==> src/rtl/fetch_queue.sv <==
// fetch_queue: sequential instruction fetch with in-order response FIFO and redirect flush
// Ports: clk, rst (async active-high); imem_req_valid/ready/addr request channel;
// imem_rsp_valid/instr in-order responses; instr_valid/ready, instr, instr_pc to the core;
// redirect/redirect_pc taken-branch target. Defining FETCH_QUEUE_STATS_EN adds the
// stall_cycles and dropped_rsps saturating counters.
module fetch_queue #(
  parameter int DEPTH = 4,
  parameter logic [31:0] RESET_PC = 32'h0000_0000
) (
  input  logic        clk,
  input  logic        rst,
  output logic        imem_req_valid,
  input  logic        imem_req_ready,
  output logic [31:0] imem_req_addr,
  input  logic        imem_rsp_valid,
  input  logic [31:0] imem_rsp_instr,
  output logic        instr_valid,
  input  logic        instr_ready,
  output logic [31:0] instr,
  output logic [31:0] instr_pc,
  input  logic        redirect,
  input  logic [31:0] redirect_pc
`ifdef FETCH_QUEUE_STATS_EN
  ,
  output logic [31:0] stall_cycles,
  output logic [31:0] dropped_rsps
`endif
);
  localparam int CW = $clog2(DEPTH + 1);
  localparam int PW = $clog2(DEPTH);
  logic [31:0] fetch_pc, rsp_pc, target;
  logic [CW-1:0] outstanding, drop, count, out_next;
  logic [CW:0] inflight;
  logic [PW-1:0] head, tail;
  logic [31:0] mem_instr [DEPTH];
  logic [31:0] mem_pc [DEPTH];
  logic req_fire, pop, push, discard;
  // Buffered plus in-flight entries bound the FIFO, so a response can never overflow it.
  assign inflight = {1'b0, count} + {1'b0, outstanding};
  assign imem_req_valid = !redirect && (inflight < (CW+1)'(DEPTH));
  assign imem_req_addr = fetch_pc;
  assign req_fire = imem_req_valid && imem_req_ready;
  assign instr_valid = count != '0;
  assign instr = instr_valid ? mem_instr[head] : '0;
  assign instr_pc = instr_valid ? mem_pc[head] : '0;
  assign pop = instr_valid && instr_ready;
  // A response landing in the redirect cycle belongs to the old path and is thrown away.
  assign discard = imem_rsp_valid && (redirect || drop != '0);
  assign push = imem_rsp_valid && !discard;
  assign out_next = outstanding + CW'(req_fire) - CW'(imem_rsp_valid);
  assign target = redirect_pc & ~32'h3;
  always_ff @(posedge clk or posedge rst) begin
    if (rst) begin
      fetch_pc <= RESET_PC;
      rsp_pc <= RESET_PC;
      outstanding <= '0;
      drop <= '0;
      count <= '0;
      head <= '0;
      tail <= '0;
    end else begin
      outstanding <= out_next;
      if (redirect) begin
        fetch_pc <= target;
        rsp_pc <= target;
        drop <= out_next;
        count <= '0;
        head <= '0;
        tail <= '0;
      end else begin
        if (req_fire) fetch_pc <= fetch_pc + 32'd4;
        if (push) rsp_pc <= rsp_pc + 32'd4;
        if (push) tail <= tail + 1'b1;
        if (pop) head <= head + 1'b1;
        if (discard) drop <= drop - 1'b1;
        count <= count + CW'(push) - CW'(pop);
      end
    end
  end
  always_ff @(posedge clk) begin
    if (push) begin
      mem_instr[tail] <= imem_rsp_instr;
      mem_pc[tail] <= rsp_pc;
    end
  end
`ifdef FETCH_QUEUE_STATS_EN
  always_ff @(posedge clk or posedge rst) begin
    if (rst) begin
      stall_cycles <= '0;
      dropped_rsps <= '0;
    end else begin
      if (instr_ready && !instr_valid && stall_cycles != '1) stall_cycles <= stall_cycles + 32'd1;
      if (discard && dropped_rsps != '1) dropped_rsps <= dropped_rsps + 32'd1;
    end
  end
`endif
endmodule

==> config.mk <==
export PLATFORM = ihp-sg13g2
export DESIGN_NAME = fetch_queue
export DESIGN_NICKNAME = d
export VERILOG_FILES = /design/src/rtl/fetch_queue.sv
export SDC_FILE = /design/constraint.sdc
export NUM_CORES = 1
export LEC_CHECK = 0
export BUFFER_PORTS_ARGS = -buffer_cell sg13g2_buf_4
export CAP_MARGIN = 20
export CORE_MARGIN = 18
export CORE_UTILIZATION = 48
export CTS_BUF_LIST = sg13g2_buf_4 sg13g2_buf_8 sg13g2_buf_16
export CTS_CLUSTER_DIAMETER = 100
export DETAILED_ROUTE_END_ITERATION = 7
export PLACE_DENSITY = 0.76
export REMOVE_ABC_BUFFERS = 1
export SLEW_MARGIN = 20
export SYNTH_ARGS = -nofsm -noshare
export SYNTH_HDL_FRONTEND = slang
export SYNTH_SLANG_ARGS = --single-unit
==> constraint.sdc <==
create_clock -name clk -period 1.9 [get_ports clk]
set_input_delay 0.38 -clock clk [delete_from_list [all_inputs] [get_ports clk]]
set_output_delay 0.38 -clock clk [all_outputs]
set_load 0.02 [all_outputs]
Yosys cells after proc, flatten, opt, wreduce, memory -nomap -nowiden
Memory sizes are Yosys's and may differ from the RTL's.
Cells that the tools add are included.
{"block": "totals", "out_inout_bits": 98, "inputBits": 70, "elab_cells": 49, "mem_count": 2, "ff_bits": 77, "romBits": 0, "latchBits": 0, "mem_bits_rw": 256}
{"block": "op_classes", "n_bitwise": 0, "mul": 0, "shift": 0, "n_mux": 15, "order_cmp": 1, "div": 0, "n_addsub": 10, "n_reduce_logical": 14, "eq_ne": 0}
{"name": "mem_instr", "words": 4, "width": 32, "rd": 1, "rd_ports_with_merged_regs": 0, "wr": 1, "line_no": "35", "source": "logic [31:0] mem_instr [DEPTH];"}
{"name": "mem_pc", "words": 4, "width": 32, "rd": 1, "rd_ports_with_merged_regs": 0, "wr": 1, "line_no": "36", "source": "logic [31:0] mem_pc [DEPTH];"}
{"cell": "32-bit two-way mux", "n": 6}
{"cell": "32-bit by 3-bit adder with 32-bit output (second input constant)", "n": 2}
{"cell": "3-bit two-way mux", "n": 3}
{"cell": "2-bit two-way mux", "n": 4}
{"cell": "2-bit nonzero test", "n": 4}
{"cell": "3-bit by 1-bit adder with 3-bit output", "n": 2}
{"cell": "3-bit nonzero test", "n": 2}
{"cell": "3-bit by 1-bit subtractor with 3-bit output", "n": 2}
{"cell": "1-bit logical AND", "n": 5}
{"cell": "2-bit by 1-bit adder with 2-bit output (second input constant)", "n": 2}
{"cell": "3-bit by 3-bit adder with 4-bit output", "n": 1}
{"cell": "4-bit by 3-bit < comparator with 1-bit output (second input constant)", "n": 1}
{"cell": "3-bit by 1-bit subtractor with 3-bit output (second input constant)", "n": 1}
{"cell": "1-bit zero test", "n": 2}
{"cell": "1-bit two-way mux", "n": 2}
{"cell": "1-bit logical OR", "n": 1}

Depth between registers and ports, before layout
Gate-level depths: netlist (run 1).
{"block": "logic_depth", "word_depth": 8, "depth_mapped": 9, "mapped_depth_nobuf": 5}

Worst setup path before layout (run 1)
OpenSTA, ideal clock, no wires.
{"block": "synth_path", "kind": "register -> output", "start": "register head[0]", "end": "output port instr_pc[22]", "slack_ps": 493, "n_path_buf": 2, "required_time_ps": 1520, "t_arrival_ps": 1027, "stages_incl_launch_ff": 5, "cell_sequence": "dfrbpq_1 > buf_1 > buf_2 > mux4_1 > nor2b_1"}
{"block": "synth_between", "elab_chain_cells": 2}
{"element": "start: declaration", "line_no": "34", "source": "logic [PW-1:0] head, tail;"}
{"element": "start signal: assignment", "line_no": "74", "source": "if (pop) head <= head + 1'b1;"}
{"element": "memory read 4 x 32 bit"}
{"element": "32-bit two-way mux", "line_no": "45", "source": "assign instr_pc = instr_valid ? mem_pc[head] : '0;"}
{"element": "end: declaration", "line_no": "20", "source": "output logic [31:0] instr_pc,"}
No other way between the ends.

Worst setup path after layout (run 1)
{"block": "layout_path", "start": "register head[0]", "end": "output port instr[26]"}
{"block": "layout_between", "elab_chain_cells": 2}
{"element": "memory read 4 x 32 bit"}
{"element": "32-bit two-way mux", "line_no": "44", "source": "assign instr = instr_valid ? mem_instr[head] : '0;"}
{"element": "end: declaration", "line_no": "19", "source": "output logic [31:0] instr,"}
No other way between the ends.

==> metrics, run 1 <==
Well-Tap Cells=0; mux cell area share after synthesis=0.238; PortBufs=161; commonest cells after routing, fill and taps aside=dfrbpq_1, tiehi, mux2_1, buf_4, buf_1; Hold Buf Count CTS=0; die area=0.0782 mm^2; DR WL Metal4=1190 um; Pre-antenna DRT Iters=5; Hold Path Class=in2reg; max-fanout violation count=0; Routed WL=53100 um; Metal3 wire len=23200 um; initial antenna violation count=0; DRC=0; WP data required=1.52 ns; Compound-Gate Fraction of Synth Area=0.0372; Starting DRT DRC Count=616; Crit Path Class=reg2out; run status=complete, no violations; gp weighted congestion=about 0.53; clk sink count=321; Core Box Area=0.0589 mm^2; synth warn=1; Max FO, Critical Path=8; register area=0.0157 mm^2; number of fill cells in the layout=2764; Netlist cell types=38; RSZ-0062 raised after global routing=false; antenna cells=0; Final min period=around 1.8 ns; die height=280 um; vias=roughly 10000; Worst-Skew Late Latency=0.32 ns; crit path capture type=primary output; FP Rows=64; total grt overflow=0; pwr/cell area=642 mW/mm^2; Final Max Slew Viols=0; htree depth=3; startpoint types=register; Final Cell Area=0.0352 mm^2; post-place instance area=0.0327 mm^2; post-synthesis xor/xnor area fraction=0.0194; Mapped Area=0.0285 mm^2; Initial Utilization=0.484; Multi-input gate area=approximately 0.011 mm^2; Syn Inst Count=~1200; GRT Overall Usage=0.0888; Worst EP arrival=1.39 ns; layout cell share with drive strength beyond 1=0.169; CTS tree=built; measured slew at the worst slew-check pin=0.403 ns; Synth Area per Inst=23.0 um^2; Top-Level Pins=168; Seq cells post-synth=~320; Util after Layout=0.598; largest net degree at the start of global routing=9; hold violation count in the final report=0; fin crit share=0.934; top layer in use=Metal5; Metal2 WL=28600 um; largest family of logic cells by synthesized area=multiplexers; Final setup viols=0; vias in the first global route=~11000; global-route wire length before repair=81400 um; Max Cap Viol=0; Slew HR=0.839; per-cell routed wire length=30.8 um; VDD IR max=30.9 mV; clk slew on worst S/H paths=0.03 ns; leakage=1770 nW; commonest non-fill, non-tap cell in the layout=dfrbpq_1; CTS Buffer Depth=3; post-synthesis simple-gate area fraction=0.104; Routed Antenna Nets=0; sequential area share after synthesis=0.552; clock skew=0.00933 ns; clock buffer count from CTS=50; net count reported at finish=1786; HPWL Detailed=41300 um; via/cell ratio=6.07; Area Growth Syn to Fin=23.6%; die width=280 um; root buffer cell=buf_8; fmax=563 MHz
worst paths after layout:
path,depth (start not counted),to,slack (ns),startpoint
setup / recovery,5,instr[26],0.13,head[0]
hold / removal,3,rsp_pc[16],0.24,redirect_pc[16]
setup reg to reg,6,imem_req_addr[21],0.34,imem_req_addr[8]
hold reg to reg,2,mem_pc[3][29],0.29,mem_pc[3][29]
max in group asynchronous,4,rsp_pc[31],0.97,rst
min in group asynchronous,2,imem_req_addr[10],0.48,rst
per-stage QoR:
step / hold WS (ns) / setup WS [ns] / total power, mW / instances / setup TNS [ns]
2_1_floorplan: 0.262 / -3.21 / 15.3 / 1364 / -710.25
3_3_place_gp: 0.274 / 0.172 / 16.5 / 1664 / 0
6_report: 0.238 / 0.125 / 22.6 / 1723 / 0
3_5_place_dp: 0.278 / 0.133 / 16.6 / 1664 / 0
4_1_cts: 0.215 / 0.00445 / 22.7 / 1723 / 0
5_1_grt: 0.215 / 0.00330 / 23.4 / 1723 / 0
repair_timing:
| action | in CTS | in global routing |
|---|---|---|
| setup buffers | 0 | 0 |
| resized for setup | 2 | 7 |
| setup endpoints to repair | 7 | 31 |
cell usage after synthesis:
library cell,instances,area [um^2]
a21o_1,10,127
a21oi_1,11,99.8
a21oi_2,1,14.5
a221oi_1,4,58.1
a22oi_1,15,163
and2_1,10,90.7
and3_1,10,127
and4_1,5,72.6
buf_1,58,421
buf_16,3,136
buf_2,42,381
buf_4,13,189
buf_8,7,165
dfrbpq_1,321,15700
inv_1,22,120
mux2_1,243,4410
mux4_1,62,2360
nand2_1,70,508
nand2b_1,5,45.4
nand2b_2,1,14.5
nand3_1,40,363
nand3b_1,4,50.8
nand4_1,34,370
nor2_1,26,189
nor2_2,2,21.8
nor2b_1,73,662
nor2b_2,1,12.7
nor3_1,15,136
nor4_1,7,76.2
nor4_2,3,65.3
o21ai_1,66,599
or2_1,5,45.4
or3_1,3,38.1
or4_1,5,72.6
tiehi,1,7.26
tielo,1,7.26
xnor2_1,13,189
xor2_1,25,363
metal layers:
| metal | global-route usage | vias up |
|---|---|---|
| Metal4 | 0.00110 | 2 |
| Metal3 | 0.139 | 194 |
| Metal1 | - | 5452 |
| Metal5 | 0 | - |
| Metal2 | 0.223 | 4812 |
power by group:
group          switching (mW)  total, mW  internal (mW)
logic                    1.74       4.48           2.74
clock network            2.02       6.09           4.07
registers               0.683       12.0           11.4
state kept, by name, summed over array words and instances (netlist names):
register	cells
mem_instr	128
drop	3
mem_pc	120
count	3
outstanding	3
tail	2
imem_req_addr	30
head	2
rsp_pc	30
worst max-delay path: stages, from the launching register on:
cell and delay [ns]:
dfrbpq_1 0.20, buf_2 0.18, buf_1 0.24, mux4_1 0.29, nor2b_1 0.08, buf_4 0.09
area by class of cell:
cell class	instances	share of cell area
tie	252	0.0519
clock inverter	1	0.000155
clock buffer	58	0.0691
sequential	321	0.447
timing repair buffer	300	0.107
inverter	22	0.00340
multi-input combinational	769	0.322
logic make-up (layout without fill, tap and decap cells):
family / Yosys count / in the layout
AO/OA/AOI/OAI: 107 / 107
XOR/XNOR: 38 / 38
buffers and inverters: 145 / 381
flip-flops: 321 / 321
multiplexers: 305 / 305
other: 2 / 252
AND/OR/NAND/NOR: 319 / 319
(Power assumes the default switching activity.)
==> run 2: changes to the inputs <==
--- a/config.mk
+++ b/config.mk
@@ -9,10 +9,11 @@
 export CAP_MARGIN = 20
 export CORE_MARGIN = 18
 export CORE_UTILIZATION = 48
-export CTS_BUF_LIST = sg13g2_buf_4 sg13g2_buf_8 sg13g2_buf_16
+export CTS_BUF_LIST = sg13g2_buf_8
 export CTS_CLUSTER_DIAMETER = 100
 export DETAILED_ROUTE_END_ITERATION = 7
 export PLACE_DENSITY = 0.76
+export RECOVER_POWER = 100
 export REMOVE_ABC_BUFFERS = 1
 export SLEW_MARGIN = 20
 export SYNTH_ARGS = -nofsm -noshare
==> metrics, run 2 (same netlist as run 1, synthesis figures left out) <==
run status=complete, no violations; startpoint types=register; per-cell routed wire length=30.6 um (-0.69%); commonest non-fill, non-tap cell in the layout=dfrbpq_1; total grt overflow=0 (unchanged); CTS tree=built; die height=280 um (unchanged); Slew HR=0.731 (-0.108); Max Cap Viol=0 (unchanged); max reg flops=128 (unchanged); Critical-path top delay cell=mux4_1; Worst EP arrival=1.38 ns (about the same); cells along the critical path=buf_2 -> buf_1 -> mux4_1 -> nor2b_1 -> buf_1; gp weighted congestion=0.534 (unchanged); root buffer cell=buf_8; WP data required=1.52 ns (about the same); die area=0.0782 mm^2 (unchanged); commonest cells after routing, fill and taps aside=dfrbpq_1, tiehi, mux2_1, buf_1, buf_4; Power Total=20.1 mW (-11%); die width=280 um (unchanged); clk slew on worst S/H paths=0.04 ns (about the same); fin crit share=0.925 (-0.00942); CP peak stage delay=0.29 ns (about the same); RSZ-0062 raised after global routing=false; net count reported at finish=1786 (unchanged); initial antenna violation count=0 (unchanged); Core Box Area=0.0589 mm^2 (unchanged); cell mode on critical path=buf_1; Starting DRT DRC Count=697 (+13%); PortBufs=161 (unchanged); measured slew at the worst slew-check pin=0.674 ns (+0.270 ns); Bufs and invs on worst path=3 (unchanged); max-fanout violation count=0 (unchanged); Area Growth Syn to Fin=16.9%; Final setup viols=0 (unchanged); vias=10400 (-0.54%); Final min period=1.76 ns (-0.0179 ns); Initial Utilization=0.484 (unchanged); Worst-Skew Late Latency=0.29 ns (-0.03 ns); CTS Buffer Depth=3 (unchanged); Pre-antenna DRT Iters=5 (unchanged); antenna cells=0 (unchanged); GRT Overall Usage=0.0882 (-0.000552); number of fill cells in the layout=2968 (+7.4%); leakage=1810 nW (+2.6%); VDD IR max=12.5 mV (-59%); crit path capture type=primary output; fmax=569 MHz (+1.0%); Routed WL=52700 um (-0.69%); hold violation count in the final report=0 (unchanged); Routed Antenna Nets=0 (unchanged); largest net degree at the start of global routing=9 (unchanged); largest register by flop count=mem_instr; Post-CTS Setup Bufs=0 (unchanged); HPWL Detailed=41300 um (unchanged); DRC=0 (unchanged); layout cell share with drive strength beyond 1=0.101 (-0.0679); delay-heaviest family, CP=buffers and inverters; Hold Path Class=in2reg; Hold Buf Count CTS=0 (unchanged); FP Rows=64 (unchanged); via/cell ratio=6.04 (-0.54%); clock buffer count from CTS=50 (unchanged); global-route wire length before repair=81000 um (-0.52%); clk sink count=321 (unchanged); vias in the first global route=11100 (-0.35%); Well-Tap Cells=0 (unchanged); Top Registers=mem_instr (128), mem_pc (120); Max FO, Critical Path=8 (unchanged); clock skew=0.00690 ns (-0.00243 ns); post-route setup TNS=0 ns (unchanged); Final Max Slew Viols=0 (unchanged); Top-Level Pins=168 (unchanged); pwr/cell area=605 mW/mm^2 (-5.8%); Crit Path Class=reg2out; htree depth=3 (unchanged)
[run 2: final cells by class]
type	count	area, um^2	area share
inverters	22	120	0.00359
flip-flops and latches	321	15700	0.472
clock buffers	57	1340	0.0404
tie cells	252	1830	0.0549
repair buffers	300	2950	0.0886
multi-input cells	769	11300	0.340
clock inverters	2	23.6	0.000708
[run 2: timing repair]
| item | CTS | global route |
|---|---|---|
| resized for setup | 1 | 8 |
| pin swaps | 0 | 0 |
| hold endpoints to repair | 0 | 0 |
| setup endpoints to repair | 1 | 25 |
[run 2: layer usage]
metal	up-vias	track usage	wire [um]
Metal1	5460	-	-
Metal2	4750	0.220	28400
Metal3	192	0.141	23100
Metal4	2	0.000110	1200
Metal5	-	0	8
[run 2: worst paths after layout]
path	slack, ns	end	cells after the start	from
max	0.14	instr[23]	5	head[0]
min	0.26	rsp_pc[16]	3	redirect_pc[16]
max reg2reg	0.18	rsp_pc[12]	6	rsp_pc[5]
min reg2reg	0.29	mem_pc[3][29]	2	mem_pc[3][29]
max in group asynchronous	0.76	imem_req_addr[22]	4	rst
min in group asynchronous	0.63	imem_req_addr[10]	2	rst
[run 2: metrics by stage]
step / hold WS (ns) / cells / utilization / setup slack, ns / instance area [um^2]
after floorplan: 0.262 / 1364 / - / -3.21 / 29000
after global placement: 0.274 / 1664 / 0.556 / 0.172 / 32700
after detailed placement: 0.278 / 1664 / 0.556 / 0.133 / 32700
after CTS: 0.236 / 1723 / 0.580 / 0.0136 / 34100
after global routing: 0.229 / 1723 / 0.566 / 0.0115 / 33300
final: 0.265 / 1723 / 0.566 / 0.143 / 33300
[run 2: worst register-to-register path: cells and delay by family, from the launching register on]
kind            cells  stage delay (ns)
buf+inv             1             0.22
xor+xnor            1             0.13
simple gates        3             0.84
flops               1             0.31
compound gates      1             0.09
[run 2: power breakdown]
| part | switching [mW] | internal [mW] |
|---|---|---|
| combinational | 1.70 | 2.49 |
| sequential | 0.679 | 11.3 |
| clock | 1.71 | 2.22 |
==> run 3: changes to the inputs <==
--- a/config.mk
+++ b/config.mk
@@ -5,6 +5,7 @@
 export SDC_FILE = /design/constraint.sdc
 export NUM_CORES = 1
 export LEC_CHECK = 0
+export ABC_AREA = 1
 export BUFFER_PORTS_ARGS = -buffer_cell sg13g2_buf_4
 export CAP_MARGIN = 20
 export CORE_MARGIN = 18
@@ -15,7 +16,6 @@
 export PLACE_DENSITY = 0.76
 export RECOVER_POWER = 100
 export REMOVE_ABC_BUFFERS = 1
-export SLEW_MARGIN = 20
 export SYNTH_ARGS = -nofsm -noshare
 export SYNTH_HDL_FRONTEND = slang
 export SYNTH_SLANG_ARGS = --single-unit
==> metrics, run 3 <==
Bufs and invs on worst path=4 (+1); Slew HR=0.798 (+0.0665); FP Rows=64 (unchanged); CTS tree=built; Min-Delay Path Depth=3 (unchanged); via/cell ratio=5.66 (-6.3%); max-fanout violation count=0 (unchanged); r2r startpoint=imem_req_addr[4]; Pre-antenna DRT Iters=5 (unchanged); clk sink count=321 (unchanged); delay-heaviest family, CP=simple AND/OR/NAND/NOR gates; Netlist cell types=30 (-21%); clock skew=0.0143 ns (+0.00739 ns); fin crit share=1.34 (+0.419); reg-to-reg endpoint=imem_req_addr[28]; failing checks=setup timing; Top Registers=mem_instr (128), mem_pc (120); die width=280 um (about the same); HPWL Detailed=46100 um (+11%); CP peak stage delay=0.19 ns (-0.10 ns); htree depth=3 (unchanged); measured slew at the worst slew-check pin=0.507 ns (-0.167 ns); leakage=1620 nW (-10%); Critical-path top delay cell=dfrbpq_1; Final setup viols=28 (+28); Final Cell Area=0.0358 mm^2 (+7.4%); WP data required=2.06 ns (+0.54 ns); gp weighted congestion=0.562 (+5.2%); hold violation count in the final report=0 (unchanged); Area Growth Syn to Fin=25.7%; die area=0.0781 mm^2 (about the same); cell taking the most area after synthesis=dfrbpq_1; net count reported at finish=2625 (+47%); number of cells on the worst reg-to-reg path=23 (+17); largest register by flop count=mem_instr; root buffer cell=buf_8; Well-Tap Cells=0 (unchanged); Initial Utilization=0.485 (+0.000493); post-place instance area=0.0339 mm^2 (+3.4%); clk slew on worst S/H paths=0.03 ns (about the same); layout cell share with drive strength beyond 1=0.114 (+0.0126); Mapped Area=0.0285 mm^2 (about the same); largest net degree at the start of global routing=9 (unchanged); ys flop type=dfrbpq_1; initial antenna violation count=0 (unchanged); cell mode on critical path=nand2_2; commonest cells after routing, fill and taps aside=o21ai_1, buf_1, nand2_1, dfrbpq_1, tiehi; Starting DRT DRC Count=762 (+9.3%); fmax=392 MHz (-31%); pwr/cell area=606 mW/mm^2 (+0.16%); total grt overflow=0 (unchanged); most common cell in the synthesized netlist=o21ai_1; post-route setup TNS=-9.45 ns (-9.45 ns); VDD IR max=11.9 mV (-5.2%); clock buffer count from CTS=50 (unchanged); Core Box Area=0.0588 mm^2 (-0.20%); Yosys top cell area share=0.552 (+0.000552); final worst setup slack=-0.653 ns (-0.796 ns); cells along the critical path=nor2b_2 -> nand2_2 -> nor2_2 -> nand2_2 -> nor2_2 -> buf_2 -> nand2_2 -> nor3_2 -> nand2_2 -> nor2_2 -> nand2_2 -> nor3_2 -> nand4_1 -> buf_2 -> nor3_2 -> nand4_1 -> nor3_2 -> buf_1 -> nand2_2 -> buf_2 -> nand2_2 -> nand3_1 -> o21ai_1; Worst EP arrival=2.71 ns (+1.33 ns); Final Max Slew Viols=0 (unchanged); synth warn=1 (unchanged); Top-Level Pins=168 (unchanged); commonest non-fill, non-tap cell in the layout=o21ai_1; run status=finished, violations left; hold endpoint=rsp_pc[8]; sequential area share after synthesis=0.552 (+0.000552); startpoint types=register; antenna cells=0 (unchanged); CTS Buffer Depth=3 (unchanged); Worst Hold Launch=redirect_pc[8]; Routed WL=60900 um (+16%); crit path capture type=register; Crit Path Class=reg2reg; vias in the first global route=14500 (+30%); RSZ-0062 raised after global routing=true; Hold Path Class=in2reg; GRT Overall Usage=0.102 (+0.0138); global-route wire length before repair=96000 um (+18%); vias=14500 (+39%); die height=280 um (about the same); Final min period=2.55 ns (+0.796 ns); per-cell routed wire length=23.8 um (-22%); Max FO, Critical Path=3 (-5); Reg2Reg Setup Slack=-0.65 ns (-0.83 ns); most instantiated cells after synthesis=o21ai_1, nand2_1, dfrbpq_1, inv_1, a21oi_1; max reg flops=128 (unchanged); Synth Area per Inst=15.3 um^2 (-33%); top cells by area, synth=dfrbpq_1, o21ai_1, nand2_1; Syn Inst Count=1855 (+50%); Worst-Skew Late Latency=0.30 ns (about the same); Seq cells post-synth=321 (unchanged); Power Total=21.7 mW (+7.6%); Routed Antenna Nets=0 (unchanged); PortBufs=161 (unchanged); Max Cap Viol=0 (unchanged); Util after Layout=0.609 (+0.0433); DRC=0 (unchanged)
-- run 3: changes by cell type in the layout (fill, tap and decap cells not counted), moves of 70 or more --
| cell | previous run | this run |
|---|---|---|
| mux2_1 | 243 | 0 |
| nor2b_1 | 73 | 3 |
| nand2b_1 | 5 | 132 |
| nand2_1 | 70 | 321 |
| o21ai_1 | 66 | 350 |
| inv_1 | 23 | 168 |
| a21oi_1 | 12 | 161 |
| buf_1 | 188 | 341 |
-- run 3: how the worst max path moves through the flow --
stage                     startpoint                 to  slack (ns)  depth (start not counted)
floorplan             imem_rsp_valid    mem_instr[0][0]       -2.50                          4
global placement    imem_req_addr[3]  imem_req_addr[30]       -0.40                         22
detailed placement  imem_req_addr[3]  imem_req_addr[28]       -0.58                         22
CTS                 imem_req_addr[3]  imem_req_addr[30]       -0.52                         23
global route        imem_req_addr[2]  imem_req_addr[31]       -0.80                         23
finish              imem_req_addr[4]  imem_req_addr[28]       -0.65                         23
-- run 3: power breakdown --
group / switching, mW / total (mW) / internal, mW
Sequential: 0.573 / 11.8 / 11.2
Clock: 1.74 / 3.96 / 2.22
Combinational: 3.44 / 5.91 / 2.47
Total: 5.75 / 21.7 / 15.9
-- run 3: layout make-up --
type	count	area [um^2]
Inverter	173	956
Tie cell	252	1830
Sequential cell	321	15700
Clock inverter	2	23.6
Fill cell	3148	23000
Timing Repair Buffer	534	5090
Multi-Input combinational cell	1223	10800
Clock buffer	57	1340
-- run 3: repair_timing --
action,in CTS,in global routing
hold buffers,0,0
pin swaps,14,13
gates resized for setup,11,45
setup buffers,107,16
endpoints found under the setup margin,67,103
hold endpoints to repair,0,0
-- run 3: tightest hold or removal path: stages --
cell     delay [ns]
buf_4          0.06
nand2_1        0.04
a22oi_1        0.05
-- run 3: cells by family after synthesis --
kind of cell	Yosys count	synth area share
AOI/OAI and AO/OA	568	0.185
xor gates and xnor gates	17	0.00867
buffers and inverters	309	0.0686
DFF	321	0.552
other	2	0.000510
and+or+nand+nor	638	0.185
-- run 3: metal layers --
metal	routed length, um	share of wire	track usage
Metal2	31900	0.52	0.255
Metal3	26300	0.43	0.158
Metal4	2610	0.043	0.00565
Metal5	18	0.00030	0
-- run 3: through the flow --
| step | instances | worst slack (ns) | hold slack, ns |
|---|---|---|---|
| 2_1_floorplan | 1969 | -2.50 | 0.264 |
| 3_3_place_gp | 2418 | -0.402 | 0.275 |
| 3_5_place_dp | 2419 | -0.579 | 0.279 |
| 4_1_cts | 2585 | -0.522 | 0.264 |
| 5_1_grt | 2562 | -0.805 | 0.259 |
| 6_report | 2562 | -0.653 | 0.284 |
